Note: the PDK is modified. The flow below ran on IHP SG13G2 with a modified .lib file, in which the cells' delays, pin capacitances and power were randomly rescaled. The results are therefore not those of the original IHP SG13G2. The other PDK files (.lef, .gds, wire RC) are unchanged.

[src/rtl/apb_master.sv]
// APB requester that turns one local command into a SETUP/ACCESS transfer with a one-cycle response pulse.
// Define APB_MASTER_TIMEOUT_EN to abort transfers stalled in ACCESS for TIMEOUT_CYCLES wait cycles.
module apb_master #(
    parameter int ADDR_WIDTH     = 32,
    parameter int DATA_WIDTH     = 32,
    parameter int TIMEOUT_CYCLES = 16
) (
    input  logic                  PCLK,
    input  logic                  PRESET,
    input  logic                  cmd_valid,
    output logic                  cmd_ready,
    input  logic                  cmd_write,
    input  logic [ADDR_WIDTH-1:0] cmd_addr,
    input  logic [DATA_WIDTH-1:0] cmd_wdata,
    output logic                  rsp_valid,
    output logic [DATA_WIDTH-1:0] rsp_rdata,
    output logic                  rsp_err,
    output logic                  PSEL,
    output logic                  PENABLE,
    output logic                  PWRITE,
    output logic [ADDR_WIDTH-1:0] PADDR,
    output logic [DATA_WIDTH-1:0] PWDATA,
    input  logic [DATA_WIDTH-1:0] PRDATA,
    input  logic                  PREADY,
    input  logic                  PSLVERR
);

    localparam logic [1:0] ST_IDLE   = 2'd0;
    localparam logic [1:0] ST_SETUP  = 2'd1;
    localparam logic [1:0] ST_ACCESS = 2'd2;

    logic [1:0] state;

    // Acceptance is only possible in IDLE, so nothing can be queued behind a live transfer.
    assign cmd_ready = (state == ST_IDLE);

`ifdef APB_MASTER_TIMEOUT_EN
    localparam int CNT_W = $clog2(TIMEOUT_CYCLES + 1);

    logic [CNT_W-1:0] timeout_cnt;
    logic             timeout_hit;

    // The edge that would bring the count to TIMEOUT_CYCLES is the abort edge.
    assign timeout_hit = !PREADY && (timeout_cnt == CNT_W'(TIMEOUT_CYCLES - 1));

    always_ff @(posedge PCLK) begin
        if (PRESET) begin
            timeout_cnt <= '0;
        end else if (state == ST_SETUP) begin
            timeout_cnt <= '0;
        end else if (state == ST_ACCESS && !PREADY) begin
            timeout_cnt <= timeout_cnt + 1'b1;
        end
    end
`endif

    // NOTE: all state here is updated with non-blocking assignments so every
    // register samples pre-edge values, matching real flop behaviour.
    always_ff @(posedge PCLK) begin
        if (PRESET) begin
            state     <= ST_IDLE;
            PSEL      <= 1'b0;
            PENABLE   <= 1'b0;
            PWRITE    <= 1'b0;
            PADDR     <= '0;
            PWDATA    <= '0;
            rsp_valid <= 1'b0;
            rsp_rdata <= '0;
            rsp_err   <= 1'b0;
        end else begin
            rsp_valid <= 1'b0;
            case (state)
                ST_IDLE: begin
                    if (cmd_valid) begin
                        state  <= ST_SETUP;
                        PSEL   <= 1'b1;
                        PWRITE <= cmd_write;
                        PADDR  <= cmd_addr;
                        PWDATA <= cmd_wdata;
                    end
                end
                ST_SETUP: begin
                    state   <= ST_ACCESS;
                    PENABLE <= 1'b1;
                end
                ST_ACCESS: begin
                    if (PREADY) begin
                        state     <= ST_IDLE;
                        PSEL      <= 1'b0;
                        PENABLE   <= 1'b0;
                        rsp_valid <= 1'b1;
                        rsp_err   <= PSLVERR;
                        rsp_rdata <= PWRITE ? '0 : PRDATA;
                    end
`ifdef APB_MASTER_TIMEOUT_EN
                    else if (timeout_hit) begin
                        state     <= ST_IDLE;
                        PSEL      <= 1'b0;
                        PENABLE   <= 1'b0;
                        rsp_valid <= 1'b1;
                        rsp_err   <= 1'b1;
                        rsp_rdata <= '0;
                    end
`endif
                end
                default: begin
                    state   <= ST_IDLE;
                    PSEL    <= 1'b0;
                    PENABLE <= 1'b0;
                end
            endcase
        end
    end

endmodule

[config.mk]
export PLATFORM = ihp-sg13g2
export DESIGN_NAME = apb_master
export DESIGN_NICKNAME = d
export VERILOG_FILES = /design/src/rtl/apb_master.sv
export SDC_FILE = /design/constraint.sdc
export NUM_CORES = 1
export LEC_CHECK = 0
export BUFFER_PORTS_ARGS = -buffer_cell sg13g2_buf_2
export CORE_ASPECT_RATIO = 1.1
export CORE_UTILIZATION = 51
export CTS_CLUSTER_SIZE = 8
export DETAILED_ROUTE_END_ITERATION = 10
export GPL_TIMING_DRIVEN = 0
export LIB_FILES = /design/modified/sg13g2_stdcell_typ_1p20V_25C.lib
export PLACE_DENSITY_LB_ADDON = 0.05
export SLEW_MARGIN = 30
export SYNTH_ARGS = -nofsm -noshare
export SYNTH_HDL_FRONTEND = slang
export SYNTH_SLANG_ARGS = --single-unit
export TNS_END_PERCENT = 100
[constraint.sdc]
create_clock -name PCLK -period 1.7 [get_ports PCLK]
set_input_delay 0 -clock PCLK [delete_from_list [all_inputs] [get_ports PCLK]]
set_output_delay 0 -clock PCLK [all_outputs]
set_load 0.02 [all_outputs]
[ihp-sg13g2_excerpts/config.mk]
# Excerpt of ihp-sg13g2/config.mk
# A value set with ?= is a default, which the design's own settings replace.
export DONT_USE_CELLS += \
sg13g2_lgcp_1 \
sg13g2_sighold \
sg13g2_slgcp_1 \
sg13g2_dfrbp_2
export CORE_MARGIN ?= 17.5
export PLACE_DENSITY ?= 0.65
export MIN_ROUTING_LAYER    ?= Metal2
export MAX_ROUTING_LAYER    ?= Metal5
[ihp-sg13g2_excerpts/tech.lef]
# Excerpt of ihp-sg13g2/lef/sg13g2_tech.lef
LAYER Metal1
  TYPE ROUTING ;
  DIRECTION HORIZONTAL ;
  PITCH 0.42 ;
  WIDTH 0.16 ;
END Metal1
LAYER Metal2
  TYPE ROUTING ;
  DIRECTION VERTICAL ;
  PITCH 0.48 ;
  WIDTH 0.20 ;
END Metal2
LAYER Metal3
  TYPE ROUTING ;
  DIRECTION HORIZONTAL ;
  PITCH 0.42 ;
  WIDTH 0.20 ;
END Metal3
LAYER Metal4
  TYPE ROUTING ;
  DIRECTION VERTICAL ;
  PITCH 0.48 ;
  WIDTH 0.20 ;
END Metal4
LAYER Metal5
  TYPE ROUTING ;
  DIRECTION HORIZONTAL ;
  PITCH 0.42 ;
  WIDTH 0.20 ;
END Metal5
# Excerpt of ihp-sg13g2/lef/sg13g2_stdcell.lef
SITE CoreSite
  CLASS CORE ;
  SIZE 0.48 BY 3.78 ;
END CoreSite
[ihp-sg13g2_excerpts/setRC.tcl]
# Excerpt of ihp-sg13g2/setRC.tcl
# Resistance in kohm and capacitance in pF, per um of wire. Final timing uses extracted values instead.
set_layer_rc -layer Metal2 -resistance 2.53519E-03 -capacitance 1.69121E-04
set_layer_rc -layer Metal3 -resistance 1.54329E-03 -capacitance 1.82832E-04
set_layer_rc -layer Metal4 -resistance 6.31424E-04 -capacitance 1.66454E-04
set_layer_rc -layer Metal5 -resistance 6.84051E-04 -capacitance 8.57431E-05
set_wire_rc -signal -resistance 2.07259E-03 -capacitance 1.73072E-04
set_wire_rc -clock -resistance 2.48603E-03 -capacitance 1.44812E-04
[ihp-sg13g2_excerpts/modified/cells.lib]
/* modified .lib (not the original values) */
/* Excerpt of the modified library that the flow read. Cells: for some kinds of gate, the type with
   the most total area after synthesis of the first run. It also covers part of the worst setup path
   after synthesis of the first run. Delay tables are given for some arcs of that path, cut to the
   rows and columns near its slews and loads. Where several tables fit an arc's edges, the slowest
   sets its delay; tables that set no delay on this path are left out. Further tables are examples,
   with their first few index points only. Everything else is left out. */
/* /design/modified/sg13g2_stdcell_typ_1p20V_25C.lib (modified) */
library (sg13g2_stdcell_typ_1p20V_25C) {
  delay_model : table_lookup;
  capacitive_load_unit (1,pf);
  leakage_power_unit : "1pW";
  time_unit : "1ns";
  voltage_unit : "1V";
  nom_voltage : 1.2;
  power_lut_template (POWER_7x7ds1) {
    variable_1 : input_transition_time;
    variable_2 : total_output_net_capacitance;
  }
  lu_table_template (TIMING_DELAY_7x7ds1) {
    variable_1 : input_net_transition;
    variable_2 : total_output_net_capacitance;
  }
  power_lut_template (passive_POWER_7x1ds1) {
    variable_1 : input_transition_time;
  }
  cell (sg13g2_a21oi_1) {
    area : 9.072;
    cell_leakage_power : 226.664;
    pin (Y) {
      direction : "output";
      function : "!((A1*A2)+B1)";
      max_capacitance : 0.3;
      timing () {
        related_pin : "A1";
        timing_sense : negative_unate;
        timing_type : combinational;
        cell_rise (TIMING_DELAY_7x7ds1) {
          index_1 ("0.0186, 0.0966, 0.174");
          index_2 ("0.001, 0.0234");
          values ( \
            "0.0797473, 0.303795", \
            "0.123501, 0.358975", \
            "0.147452, 0.405368" \
          );
        }
      }
    }
    pin (A1) {
      direction : "input";
      capacitance : 0.00232072;
    }
    pin (A2) {
      direction : "input";
      capacitance : 0.00234811;
    }
    pin (B1) {
      direction : "input";
      capacitance : 0.00221628;
    }
  }
  cell (sg13g2_and2_1) {
    area : 9.072;
    cell_leakage_power : 162.38;
    pin (X) {
      direction : "output";
      function : "(A*B)";
      max_capacitance : 0.3;
    }
    pin (A) {
      direction : "input";
      capacitance : 0.00167809;
    }
    pin (B) {
      direction : "input";
      capacitance : 0.00167384;
    }
  }
  cell (sg13g2_and2_2) {
    area : 10.8864;
    pin (X) {
      direction : "output";
      function : "(A*B)";
      max_capacitance : 0.6;
      timing () {
        related_pin : "B";
        timing_sense : positive_unate;
        timing_type : combinational;
        cell_rise (TIMING_DELAY_7x7ds1) {
          index_1 ("0.0966, 0.174, 0.3294");
          index_2 ("0.001, 0.0468");
          values ( \
            "0.135584, 0.224337", \
            "0.163407, 0.254143", \
            "0.205239, 0.300145" \
          );
        }
      }
    }
    pin (A) {
      direction : "input";
      capacitance : 0.0016755;
    }
    pin (B) {
      direction : "input";
      capacitance : 0.00168513;
    }
  }
  cell (sg13g2_buf_16) {
    area : 45.36;
    cell_leakage_power : 1856.42;
    pin (X) {
      direction : "output";
      function : "A";
      max_capacitance : 4.8;
    }
    pin (A) {
      direction : "input";
      capacitance : 0.0170499;
    }
  }
  cell (sg13g2_buf_8) {
    area : 23.5872;
    pin (X) {
      direction : "output";
      function : "A";
      max_capacitance : 2.4;
      timing () {
        related_pin : "A";
        timing_sense : positive_unate;
        timing_type : combinational;
        cell_rise (TIMING_DELAY_7x7ds1) {
          index_1 ("0.0186, 0.0966, 0.174");
          index_2 ("0.001, 0.1872");
          values ( \
            "0.0581052, 0.133859", \
            "0.0974256, 0.174403", \
            "0.123007, 0.202026" \
          );
        }
      }
    }
    pin (A) {
      direction : "input";
      capacitance : 0.00856578;
    }
  }
  cell (sg13g2_dfrbpq_1) {
    area : 48.9888;
    cell_leakage_power : 954.665;
    pin (Q) {
      direction : "output";
      function : "IQ";
      max_capacitance : 0.3;
      timing () {
        related_pin : "CLK";
        timing_sense : non_unate;
        timing_type : rising_edge;
        cell_fall (TIMING_DELAY_7x7ds1) {
          index_1 ("0.0186, 0.0966, 0.174");
          index_2 ("0.001, 0.0234");
          values ( \
            "0.200571, 0.271853", \
            "0.249462, 0.320909", \
            "0.28233, 0.353739" \
          );
        }
      }
    }
    pin (CLK) {
      direction : "input";
      capacitance : 0.00271429;
      internal_power () {
        rise_power (passive_POWER_7x1ds1) {
          index_1 ("0.0186, 0.0966, 0.174");
          values ( \
            "0.0106049, 0.0102341, 0.0102594" \
          );
        }
      }
    }
    pin (D) {
      direction : "input";
      capacitance : 0.00139123;
    }
    pin (RESET_B) {
      direction : "input";
      capacitance : 0.00498493;
    }
    ff (IQ,IQN) {
      clear : "RESET_B'";
      clocked_on : "CLK";
      next_state : "D";
    }
  }
  cell (sg13g2_inv_1) {
    area : 5.4432;
    cell_leakage_power : 93.8748;
    pin (Y) {
      direction : "output";
      function : "!(A)";
      max_capacitance : 0.3;
      timing () {
        related_pin : "A";
        timing_sense : negative_unate;
        timing_type : combinational;
        cell_rise (TIMING_DELAY_7x7ds1) {
          index_1 ("0.0186, 0.0966, 0.174");
          index_2 ("0.001, 0.0234");
          values ( \
            "0.0211816, 0.0874438", \
            "0.0410284, 0.1312", \
            "0.0509431, 0.165861" \
          );
        }
      }
    }
    pin (A) {
      direction : "input";
      capacitance : 0.00209324;
    }
  }
  cell (sg13g2_mux2_1) {
    area : 18.144;
    cell_leakage_power : 261.119;
    pin (X) {
      direction : "output";
      function : "(!S*A0)+(S*A1)";
      max_capacitance : 0.3;
      timing () {
        related_pin : "S";
        timing_sense : negative_unate;
        timing_type : combinational;
        when : "(A0 * !A1)";
        cell_fall (TIMING_DELAY_7x7ds1) {
          index_1 ("0.0186, 0.0966, 0.174");
          index_2 ("0.001, 0.0234");
          values ( \
            "0.250879, 0.370478", \
            "0.311306, 0.430775", \
            "0.349811, 0.469067" \
          );
        }
      }
      internal_power () {
        related_pin : "S";
        rise_power (POWER_7x7ds1) {
          index_1 ("0.0186, 0.0966");
          index_2 ("0.001, 0.0234");
          values ( \
            "0.00862293, 0.0089845", \
            "0.00853616, 0.00887939" \
          );
        }
      }
    }
    pin (A0) {
      direction : "input";
      capacitance : 0.00222444;
    }
    pin (A1) {
      direction : "input";
      capacitance : 0.00230769;
    }
    pin (S) {
      direction : "input";
      capacitance : 0.00404025;
    }
  }
  cell (sg13g2_nand2b_1) {
    area : 9.072;
    cell_leakage_power : 156.914;
    pin (Y) {
      direction : "output";
      function : "!(!A_N*B)";
      max_capacitance : 0.3;
      timing () {
        related_pin : "A_N";
        timing_sense : positive_unate;
        timing_type : combinational;
        cell_rise (TIMING_DELAY_7x7ds1) {
          index_1 ("0.0186, 0.0966, 0.174");
          index_2 ("0.001, 0.0234, 0.039");
          values ( \
            "0.0604243, 0.136373, 0.186857", \
            "0.0991117, 0.175723, 0.226424", \
            "0.123511, 0.200823, 0.251444" \
          );
        }
      }
    }
    pin (A_N) {
      direction : "input";
      capacitance : 0.00210765;
    }
    pin (B) {
      direction : "input";
      capacitance : 0.00284385;
    }
  }
  cell (sg13g2_nor2_2) {
    area : 10.8864;
    pin (Y) {
      direction : "output";
      function : "!(A+B)";
      max_capacitance : 0.3;
      timing () {
        related_pin : "B";
        timing_sense : negative_unate;
        timing_type : combinational;
        cell_rise (TIMING_DELAY_7x7ds1) {
          index_1 ("0.0186, 0.0966");
          index_2 ("0.0234, 0.039");
          values ( \
            "0.163873, 0.239209", \
            "0.219849, 0.296876" \
          );
        }
      }
    }
    pin (A) {
      direction : "input";
      capacitance : 0.00510692;
    }
    pin (B) {
      direction : "input";
      capacitance : 0.0049318;
    }
  }
  cell (sg13g2_nor2b_1) {
    area : 9.072;
    cell_leakage_power : 274.844;
    pin (Y) {
      direction : "output";
      function : "!(A+!B_N)";
      max_capacitance : 0.3;
      internal_power () {
        related_pin : "B_N";
        rise_power (POWER_7x7ds1) {
          index_1 ("0.0186, 0.0966, 0.174");
          index_2 ("0.001, 0.0234");
          values ( \
            "0.00580657, 0.00602916", \
            "0.00567398, 0.00595889", \
            "0.0056296, 0.00589129" \
          );
        }
      }
    }
    pin (A) {
      direction : "input";
      capacitance : 0.00257266;
    }
    pin (B_N) {
      direction : "input";
      capacitance : 0.00199402;
    }
  }
  cell (sg13g2_o21ai_1) {
    area : 9.072;
    cell_leakage_power : 144.37;
    pin (Y) {
      direction : "output";
      function : "!((A1+A2)*B1)";
      max_capacitance : 0.3;
      timing () {
        related_pin : "A1";
        timing_sense : negative_unate;
        timing_type : combinational;
        cell_rise (TIMING_DELAY_7x7ds1) {
          index_1 ("0.0186, 0.0966");
          index_2 ("0.001, 0.0234, 0.039");
          values ( \
            "0.124994, 0.418182, 0.61894", \
            "0.178301, 0.47878, 0.680067" \
          );
        }
      }
    }
    pin (A1) {
      direction : "input";
      capacitance : 0.00323669;
    }
    pin (A2) {
      direction : "input";
      capacitance : 0.00320698;
    }
    pin (B1) {
      direction : "input";
      capacitance : 0.00308124;
    }
  }
  cell (sg13g2_tiehi) {
    area : 7.2576;
    cell_leakage_power : 88.2605;
    pin (L_HI) {
      direction : "output";
      function : "1";
    }
  }
}
(results with the modified .lib)
[Cells and area after synthesis of the first run, for the excerpt's cell types]
Instances and area
  dfrbpq_1: count 103, total area 5045.8 sq um
  nor2b_1: count 160, total area 1451.5 sq um
  mux2_1: count 60, total area 1088.6 sq um
  a21oi_1: count 29, total area 263.1 sq um
  nand2b_1: count 28, total area 254.0 sq um
  buf_16: count 5, total area 226.8 sq um
  buf_8: count 4, total area 94.3 sq um
  o21ai_1: count 6, total area 54.4 sq um
  and2_1: count 2, total area 18.1 sq um
  and2_2: count 1, total area 10.9 sq um
  nor2_2: count 1, total area 10.9 sq um
  tiehi: count 1, total area 7.3 sq um
  inv_1: count 1, total area 5.4 sq um
  other types (9): count 77, total area 682.2 sq um
  total: count 478, total area 9213.5 sq um

[Cell delays on the worst setup path before layout of the first run]
No wires, ideal clock.
Start of the path
  path kind: reg2reg
  clock arrival at the launching flip-flop: 0.0000 ns
Arcs
  dfrbpq_1: arc CLK->Q, edge in and out rise->fall, slew at the input 0.0000 ns, output load 0.0177 pF, arc delay 0.2420 ns
  nor2_2: arc B->Y, edge in and out fall->rise, slew at the input 0.0811 ns, output load 0.0242 pF, arc delay 0.2124 ns
  and2_2: arc B->X, edge in and out rise->rise, slew at the input 0.2006 ns, output load 0.0087 pF, arc delay 0.1860 ns
  buf_8: arc A->X, edge in and out rise->rise, slew at the input 0.0465 ns, output load 0.0348 pF, arc delay 0.0860 ns
  buf_16: arc A->X, edge in and out rise->rise, slew at the input 0.0331 ns, output load 0.0938 pF, arc delay 0.0847 ns
  buf_16: arc A->X, edge in and out rise->rise, slew at the input 0.0391 ns, output load 0.0408 pF, arc delay 0.0767 ns
  mux2_1: arc S->X, edge in and out rise->fall, slew at the input 0.0260 ns, output load 0.0014 pF, arc delay 0.2588 ns
End of the path
  arrival time: 1.1466 ns
  data required time: 1.5296 ns
  path slack: 0.3830 ns

(results with the modified .lib)
==> impl_metrics.env, run 1 <==
export IMPL_clock_power_share=0.313
export IMPL_antenna_left=0
export IMPL_worstPathArrival_ps=1720
export IMPL_numCtsBuffers=17
export IMPL_rsz0062_at_grt="false"
export IMPL_yosysWarningCount=1
export IMPL_worstMarginPinSlew_ps=250
export IMPL_dp_hpwl_mm=16.9
export IMPL_fin_util=0.735
export IMPL_cts_root_buf="buf_4"
export IMPL_setup_worst_path_start_class="flop"
export IMPL_grtUsageTotal=0.0965
export IMPL_drive_above_1_share=0.307
export IMPL_period_minus_slack_ps=1550
export IMPL_gp_congestion=0.573
export IMPL_clk_latency_ps=340
export IMPL_path_class="reg -> reg"
export IMPL_drv_slew=0
export IMPL_synth_cells=478
export IMPL_clock_fmax_ghz=0.646
export IMPL_fp_dieH_um=176
export IMPL_core_area_sq_mm=0.0174
export IMPL_syn_area_sq_mm=0.00921
export IMPL_clock_sinks=103
export IMPL_hold_path_class="in -> reg"
export IMPL_layout_nets=953
export IMPL_end_kind="flop"
export IMPL_cts_path_max_buffers=2
export IMPL_cts_tree="built"
export IMPL_fin_crit_sh=0.910
export IMPL_hold_viol=0
export IMPL_violations="max-fanout violations"
export IMPL_overflow=0
export IMPL_num_io_pins=204
export IMPL_vias=4119
export IMPL_routed_wl_mm=20.5
export IMPL_finClkSkew_ps=2.40
export IMPL_antenna_cells=0
export IMPL_drv_fanout=1
export IMPL_ys_seq_area_frac=0.548
export IMPL_drt_pass1_iterations=4
export IMPL_powerDensity_mw_per_mm2=479
export IMPL_setup_viol=0
export IMPL_die_area_sq_mm=0.0287
export IMPL_combPwrFrac=0.143
export IMPL_initial_core_util=0.530
export IMPL_maxSlewHeadroom=0.900
export IMPL_hold_ws_ps=22.5
export IMPL_grt_pass1_wl_mm=31.0
export IMPL_drc=0
export IMPL_area_delta_synth_final_pct=38.6
export IMPL_antenna_found_initial=0
export IMPL_ir_drop_uv=14500
export IMPL_yosysMostFrequentCell="nor2b_1"
export IMPL_pre_cts_ws_ps=-361
export IMPL_die_width_um=163
export IMPL_critPathRequiredTime_ps=1870
export IMPL_synth_common_cells="nor2b_1 (160), dfrbpq_1 (103), mux2_1 (60), nand2_1 (32), a21oi_1 (29)"
export IMPL_row_count=36
export IMPL_internal_power_mw=5.20
export IMPL_p_sw_frac=0.151
export IMPL_yosys_top_cells_area="dfrbpq_1 (55%), nor2b_1 (16%), mux2_1 (12%)"
export IMPL_pwr_share_seq=0.544
export IMPL_synth_seq_cells=103
export IMPL_taps=0
export IMPL_worstPathMaxFanout=8
export IMPL_grt_pass1_vias=4503
export IMPL_total_power_mw=6.12
export IMPL_p_leak_nw=580
export IMPL_clk_pin_slew_ps=40
export IMPL_status="complete, but fails checks"
export IMPL_synth_top_area_frac=0.548
export IMPL_drt_first_iter_violations=184
export IMPL_htree_levels=4
export IMPL_wl_per_cell_um=23.9
export IMPL_portBuffers=202
export IMPL_synth_cell_types=22
export IMPL_power_net_switching_mw=0.923
export IMPL_synth_top_area_cell="dfrbpq_1"
export IMPL_grt_max_degree=17
export IMPL_maxCapViolCount=0
export IMPL_layout_setup_ws_ps=153
export IMPL_syn_area_per_cell_sq_um=19.3
export IMPL_ys_flop_type="dfrbpq_1"
export IMPL_via_per_inst=4.80
layer usage:
layer	routed length, um	vias to the layer above	track usage
Metal2	11500	1797	0.248
Metal4	366	0	0.000157
Metal3	8690	49	0.148
Metal1	-	2273	-
Metal5	0	-	0
registers in the layout, summed over array words and instances, names as in the netlist:
| register | cells |
|---|---|
| rsp_valid | 1 |
| PWDATA | 32 |
| PADDR | 32 |
| PSEL | 1 |
| rsp_rdata | 32 |
| PWRITE | 1 |
| rsp_err | 1 |
| state | 2 |
| PENABLE | 1 |
power by group through the flow:
stage | logic, mW | clock network (mW) | registers, mW
2_1_floorplan | 0.433 | 0 | 3.43
3_3_place_gp | 0.796 | 0 | 3.36
3_5_place_dp | 0.839 | 0 | 3.37
4_1_cts | 0.869 | 1.95 | 3.33
5_1_grt | 0.934 | 2.04 | 3.34
6_report | 0.874 | 1.91 | 3.33
timing repair:
item	4_1_cts	5_1_grt
pin swaps	0	1
resized for setup	6	3
endpoints found under the hold margin	12	1
setup endpoints to repair	43	33
hold buffers	12	1
setup buffers	0	2
critical path, cell delays in order, from the launching register on:
cell      delay [ps]
dfrbpq_1         270
nor2_2           120
and2_2           150
buf_8             90
buf_16            70
buf_8            100
buf_16            90
buf_2            130
mux2_1           350
placed cells by master, fill, tap and decap left out, types with 6 or more instances in the layout:
master,count
tiehi,103
buf_1,48
nand2b_1,28
buf_2,225
nor2b_1,160
o21ai_1,6
dlygate4sd3_1,13
a21oi_1,29
dfrbpq_1,102
mux2_2,6
mux2_1,60
nand2_1,32
buf_8,21
final cells by class:
type,count,area [sq um]
Fill cell,812,4610
Sequential cell,103,5050
Clock buffer,26,474
Timing Repair Buffer,252,2340
Inverter,1,5.44
Multi-Input combinational cell,336,3600
Buffer,37,555
Tie cell,103,748
cells by family after synthesis:
group / Yosys count / share of synthesized area
simple gates: 234 / 0.224
flops: 103 / 0.548
mux: 66 / 0.131
buf+inv: 38 / 0.0609
compound gates: 36 / 0.0356
other cells: 1 / 0.000788
final timing paths:
check,from,to,slack (ps),depth (start not counted)
worst max-delay path,state[1],PADDR[28],150,8
worst min-delay path,PRDATA[6],rsp_rdata[6],20,4
worst max register to register,state[1],PADDR[28],150,8
worst min register to register,rsp_rdata[10],rsp_rdata[10],410,2
metrics by stage:
step	cells	setup TNS (ps)	instance area, sq um
finish	858	0	12800
global placement	782	0	11800
floorplan	580	0	9950
CTS	855	0	12700
global route	858	0	12800
detailed placement	817	-10810	12000
No activity file was read; power rests on OpenSTA's default activity.
==> inputs of run 2 (changes only) <==
==> constraint.sdc (replaced) <==
create_clock -name PCLK -period 1.7 [get_ports PCLK]
set_input_delay 0 -clock PCLK [delete_from_list [all_inputs] [get_ports PCLK]]
set_output_delay 0 -clock PCLK [all_outputs]
set_load 0.1 [all_outputs]
(results with the modified .lib)
==> run 2 against run 1 <==
The run still ends with max-fanout violations unresolved; global-route usage up 0.43 points; critical endpoint is now PWDATA[25]; sequential power about the same; flip-flop and latch count unchanged; sequential share of layout area down 0.57 points; largest cell class unchanged; wire length up 4.0%; final area up 1.5%; first-iteration DRC count down 18%; critical path depth unchanged.
==> impl_metrics.env, run 2 (same netlist as run 1, synthesis figures left out) <==
export IMPL_status="complete, but fails checks"
export IMPL_violations="max-fanout violations"
export IMPL_maxSlewHeadroom=0.899
export IMPL_fp_dieH_um=176
export IMPL_cts_root_buf="buf_4"
export IMPL_row_count=36
export IMPL_ir_drop_uv=11800
export IMPL_worstRegToRegCells=8
export IMPL_clock_sinks=103
export IMPL_vias=4219
export IMPL_taps=0
export IMPL_worstPathArrival_ps=1780
export IMPL_r2r_end="PWDATA[25]"
export IMPL_reg_largest_list="PADDR: 32 flops, PWDATA: 32 flops, rsp_rdata: 32 flops"
export IMPL_antenna_found_initial=0
export IMPL_dp_hpwl_mm=17.2
export IMPL_hold_viol=0
export IMPL_initial_core_util=0.530
export IMPL_seq_area_sq_mm=0.00505
export IMPL_post_place_cells=817
export IMPL_end_kind="flop"
export IMPL_maxCapViolCount=0
export IMPL_cts_path_max_buffers=2
export IMPL_worstHoldStart="PRDATA[10]"
export IMPL_mostFrequentLayoutCell="buf_2"
export IMPL_area_delta_synth_final_pct=40.6
export IMPL_gp_congestion=0.562
export IMPL_powerDensity_mw_per_mm2=505
export IMPL_setup_worst_path_start_class="flop"
export IMPL_layout_common_cells="buf_2 (224), nor2b_1 (160), tiehi (103), dfrbpq_1 (101), mux2_1 (60)"
export IMPL_htree_levels=4
export IMPL_timing_rr_start="state[0]"
export IMPL_min_to="rsp_rdata[10]"
export IMPL_finClkSkew_ps=9.02
export IMPL_grt_max_degree=17
export IMPL_rrSetupSlack_ps=110
export IMPL_antenna_cells=0
export IMPL_drt_first_iter_violations=151
export IMPL_total_power_mw=6.54
export IMPL_hold_ws_ps=7.00
export IMPL_setup_viol=0
export IMPL_grt_pass1_wl_mm=31.8
export IMPL_num_io_pins=204
export IMPL_p_leak_nw=573
export IMPL_drv_slew=0
export IMPL_final_cells=873
export IMPL_fin_crit_sh=0.933
export IMPL_period_minus_slack_ps=1590
export IMPL_layout_nets=963
export IMPL_drv_fanout=1
export IMPL_critPathRequiredTime_ps=1890
export IMPL_overflow=0
export IMPL_clock_fmax_ghz=0.630
export IMPL_path_class="reg -> reg"
export IMPL_portBuffers=202
export IMPL_fillers=779
export IMPL_core_area_sq_mm=0.0174
export IMPL_placed_area_sq_mm=0.0120
export IMPL_worstPathMaxFanout=8
export IMPL_via_per_inst=4.83
export IMPL_grt_pass1_vias=4523
export IMPL_antenna_left=0
export IMPL_multi_input_area_sq_mm=0.00360
export IMPL_rsz0062_at_grt="false"
export IMPL_routed_wl_mm=21.3
export IMPL_drc=0
export IMPL_min_path_cells=4
export IMPL_fin_util=0.746
export IMPL_clk_latency_ps=370
export IMPL_cts_tree="built"
export IMPL_die_width_um=163
export IMPL_drt_pass1_iterations=4
export IMPL_numCtsBuffers=17
export IMPL_fin_area_sq_mm=0.0130
export IMPL_wl_per_cell_um=24.4
export IMPL_die_area_sq_mm=0.0287
export IMPL_clk_pin_slew_ps=40
export IMPL_grtUsageTotal=0.101
export IMPL_drive_above_1_share=0.301
export IMPL_worstMarginPinSlew_ps=252
export IMPL_hold_path_class="in -> reg"
-- run 2: cell types whose count changed in the layout (fill, tap and decap cells not counted) --
cell           before  now
dfrbpq_1          102  101
dfrbpq_2            1    2
dlygate4sd3_1      13   24
buf_8              21   20
buf_2             225  224
buf_4               3    4
inv_1               1    6
-- run 2: report_power, final --
group          switching (mW)  internal (mW)
Clock                   0.609           1.34
Sequential             0.0384           3.29
Combinational           0.662          0.598
Total                    1.31           5.23
-- run 2: stage by stage --
stage,TNS (ps),setup slack [ps]
3_3_place_gp,0,464
2_1_floorplan,-5180,-105
6_report,0,114
3_5_place_dp,-9700,-328
4_1_cts,0,36.0
5_1_grt,0,40.0
-- run 2: worst max-delay path, stage by stage, from the launching register on --
cell and delay, ps:
dfrbpq_2 270, nor2_2 100, and2_2 140, buf_8 90, buf_16 70, buf_4 160
buf_16 110, buf_2 130, mux2_1 350
-- run 2: worst max path at each step --
| stage | start | end | slack (ps) |
|---|---|---|---|
| floorplan | state[0] | PADDR[0] | -100 |
| global placement | state[0] | PADDR[28] | 460 |
| detailed placement | state[0] | PWDATA[25] | -330 |
| CTS | state[0] | PWDATA[25] | 40 |
| global route | state[1] | PWDATA[25] | 40 |
| finish | state[0] | PWDATA[25] | 110 |
-- run 2: layout make-up --
class / count / share of cell area
clock inverter: 5 / 0.00210
tie: 103 / 0.0577
timing repair buffer: 262 / 0.193
inverter: 1 / 0.000420
sequential: 103 / 0.390
multi-input combinational: 336 / 0.278
buffer: 37 / 0.0428
clock buffer: 26 / 0.0365
-- run 2: routing by layer --
metal / up-vias / GRT usage / routed length (um)
Metal5: - / 0 / 0
Metal4: 0 / 0.000944 / 270
Metal3: 50 / 0.147 / 8770
Metal2: 1868 / 0.268 / 12300
Metal1: 2301 / - / -
-- run 2: what timing repair did --
action,in CTS,in global routing
endpoints found under the setup margin,43,16
cloned,0,0
endpoints found under the hold margin,20,4
setup buffers,0,1
pin swaps,0,1
gates resized for setup,6,0
hold buffers,20,4
==> inputs of run 3 (changes only) <==
Settings changed: CORE_UTILIZATION 51 to 55.
Clock period 1.7 ns to 1.9 ns, I/O delays scaled along.
(results with the modified .lib)
==> run 3 against run 2 <==
The run still ends with max-fanout violations unresolved; largest power group unchanged; non-clock buffer count is 13 lower; sequential share of layout area is 0.71 points higher; critical endpoint is now PADDR[28]; die area is 5.8% lower; first-iteration DRC count is 22% higher; clock-buffer cell count stayed put; global-route usage is 0.071 points lower; via count is 3.9% lower.
==> impl_metrics.env, run 3 (same netlist as run 1, synthesis figures left out) <==
export IMPL_wl_per_cell_um=23.8
export IMPL_clock_sinks=103
export IMPL_hold_path_class="in -> reg"
export IMPL_fin_crit_sh=0.919
export IMPL_area_delta_synth_final_pct=38.0
export IMPL_routed_wl_mm=20.3
export IMPL_rsz0062_at_grt="false"
export IMPL_drt_first_iter_violations=184
export IMPL_vias=4056
export IMPL_cp_depth=8
export IMPL_portBuffers=202
export IMPL_grtUsageTotal=0.100
export IMPL_clk_pin_slew_ps=40
export IMPL_layout_setup_ws_ps=154
export IMPL_cts_root_buf="buf_4"
export IMPL_taps=0
export IMPL_maxCapViolCount=0
export IMPL_violations="max-fanout violations"
export IMPL_fp_dieH_um=171
export IMPL_layout_common_cells="buf_2 (220), nor2b_1 (160), dfrbpq_1 (103), tiehi (103), mux2_1 (60)"
export IMPL_critical_path_top_delay_family="buffers and inverters"
export IMPL_grt_pass1_vias=4384
export IMPL_clk_latency_ps=350
export IMPL_die_area_sq_mm=0.0270
export IMPL_final_cells=855
export IMPL_reg_largest_list="PADDR: 32 flops, PWDATA: 32 flops, rsp_rdata: 32 flops"
export IMPL_hold_viol=0
export IMPL_worstPathMaxFanout=8
export IMPL_num_io_pins=204
export IMPL_cts_path_max_buffers=2
export IMPL_initial_core_util=0.567
export IMPL_path_class="reg -> reg"
export IMPL_status="complete, but fails checks"
export IMPL_dp_hpwl_mm=16.7
export IMPL_cp_common_cell="buf_16"
export IMPL_wl_metal2_mm=11.9
export IMPL_antenna_found_initial=0
export IMPL_critPathRequiredTime_ps=2080
export IMPL_rrSetupSlack_ps=150
export IMPL_maxSlewHeadroom=0.888
export IMPL_worstPathCellList="nor2_2 -> and2_2 -> buf_8 -> buf_16 -> buf_4 -> buf_16 -> buf_1 -> mux2_1"
export IMPL_worstRegToRegCells=8
export IMPL_layout_nets=950
export IMPL_antenna_cells=0
export IMPL_setup_viol=0
export IMPL_worstPathArrival_ps=1930
export IMPL_finClkSkew_ps=5.69
export IMPL_mostFrequentLayoutCell="buf_2"
export IMPL_pre_cts_ws_ps=-115
export IMPL_setup_worst_path_start_class="flop"
export IMPL_row_count=35
export IMPL_crit_buf_inv=5
export IMPL_setup_tns_ps=0
export IMPL_drive_above_1_share=0.301
export IMPL_period_minus_slack_ps=1750
export IMPL_post_place_cells=817
export IMPL_grt_max_degree=17
export IMPL_powerDensity_mw_per_mm2=456
export IMPL_htree_levels=4
export IMPL_antenna_left=0
export IMPL_end_kind="flop"
export IMPL_drt_pass1_iterations=4
export IMPL_die_width_um=158
export IMPL_overflow=0
export IMPL_drc=0
export IMPL_ir_drop_uv=7230
export IMPL_numCtsBuffers=17
export IMPL_p_leak_nw=491
export IMPL_cts_tree="built"
export IMPL_worstMarginPinSlew_ps=280
export IMPL_gp_congestion=0.562
export IMPL_drv_slew=0
export IMPL_wl_metal3_mm=8.17
export IMPL_min_path_cells=4
export IMPL_cpPeakStageDelay_ps=380
export IMPL_grt_pass1_wl_mm=30.3
export IMPL_via_per_inst=4.74
export IMPL_postCtsSetupBuffers=0
export IMPL_core_area_sq_mm=0.0163
export IMPL_crit_slowest_cell="mux2_1"
export IMPL_clock_fmax_ghz=0.573
export IMPL_drv_fanout=1
export IMPL_wl_metal4_um=285
## run 3: cell types whose count changed in the layout (fill, tap and decap cells not counted)
cell	previous run	this run
dlygate4sd3_1	24	12
inv_1	6	1
dfrbpq_2	2	0
buf_1	48	51
dfrbpq_1	101	103
buf_2	224	220
## run 3: final cells by class
cell class / instances / area (sq um)
flip-flops and latches: 103 / 5050
plain buffers: 37 / 555
fillers: 682 / 3540
inverters: 1 / 5.44
repair buffers: 249 / 2290
multi-input cells: 336 / 3600
tie cells: 103 / 748
clock buffers: 26 / 474
## run 3: layer usage
layer / part of all wire / track usage / vias up
Metal1: - / - / 2260
Metal2: 0.58 / 0.278 / 1758
Metal4: 0.014 / 0 / 0
Metal5: 0 / 0 / -
Metal3: 0.40 / 0.142 / 38
## run 3: per-stage QoR
| stage | instance area (sq um) | power, mW | util | hold slack, ps |
|---|---|---|---|---|
| after global placement | 11800 | 4.04 | 0.725 | 241 |
| after detailed placement | 12000 | 4.08 | 0.741 | 239 |
| after floorplan | 9950 | 3.78 | - | 166 |
| final | 12700 | 5.80 | 0.782 | 10.9 |
| after CTS | 12700 | 5.82 | 0.782 | 0.0381 |
| after global routing | 12700 | 5.95 | 0.782 | 5.96 |
## run 3: where the power goes
part | switching, mW | total, mW | internal [mW]
Clock | 0.532 | 1.72 | 1.19
Combinational | 0.586 | 1.10 | 0.509
Sequential | 0.0343 | 2.98 | 2.95
## run 3: worst paths after layout
check | startpoint | end
setup / recovery | state[1] | PADDR[28]
hold / removal | PRDATA[5] | rsp_rdata[5]
setup reg to reg | state[1] | PADDR[28]
hold reg to reg | rsp_rdata[28] | rsp_rdata[28]
## run 3: what timing repair did
action	CTS	global route
gates resized for setup	1	1
cloned	0	0
hold buffers	12	0
setup endpoints to repair	32	30
endpoints found under the hold margin	12	0
## run 3: worst min-delay path: cells and delay by family
kind	cells	cell delay, ps
buffers and inverters	1	60
AND/OR/NAND/NOR	2	160
AO/OA/AOI/OAI	1	90
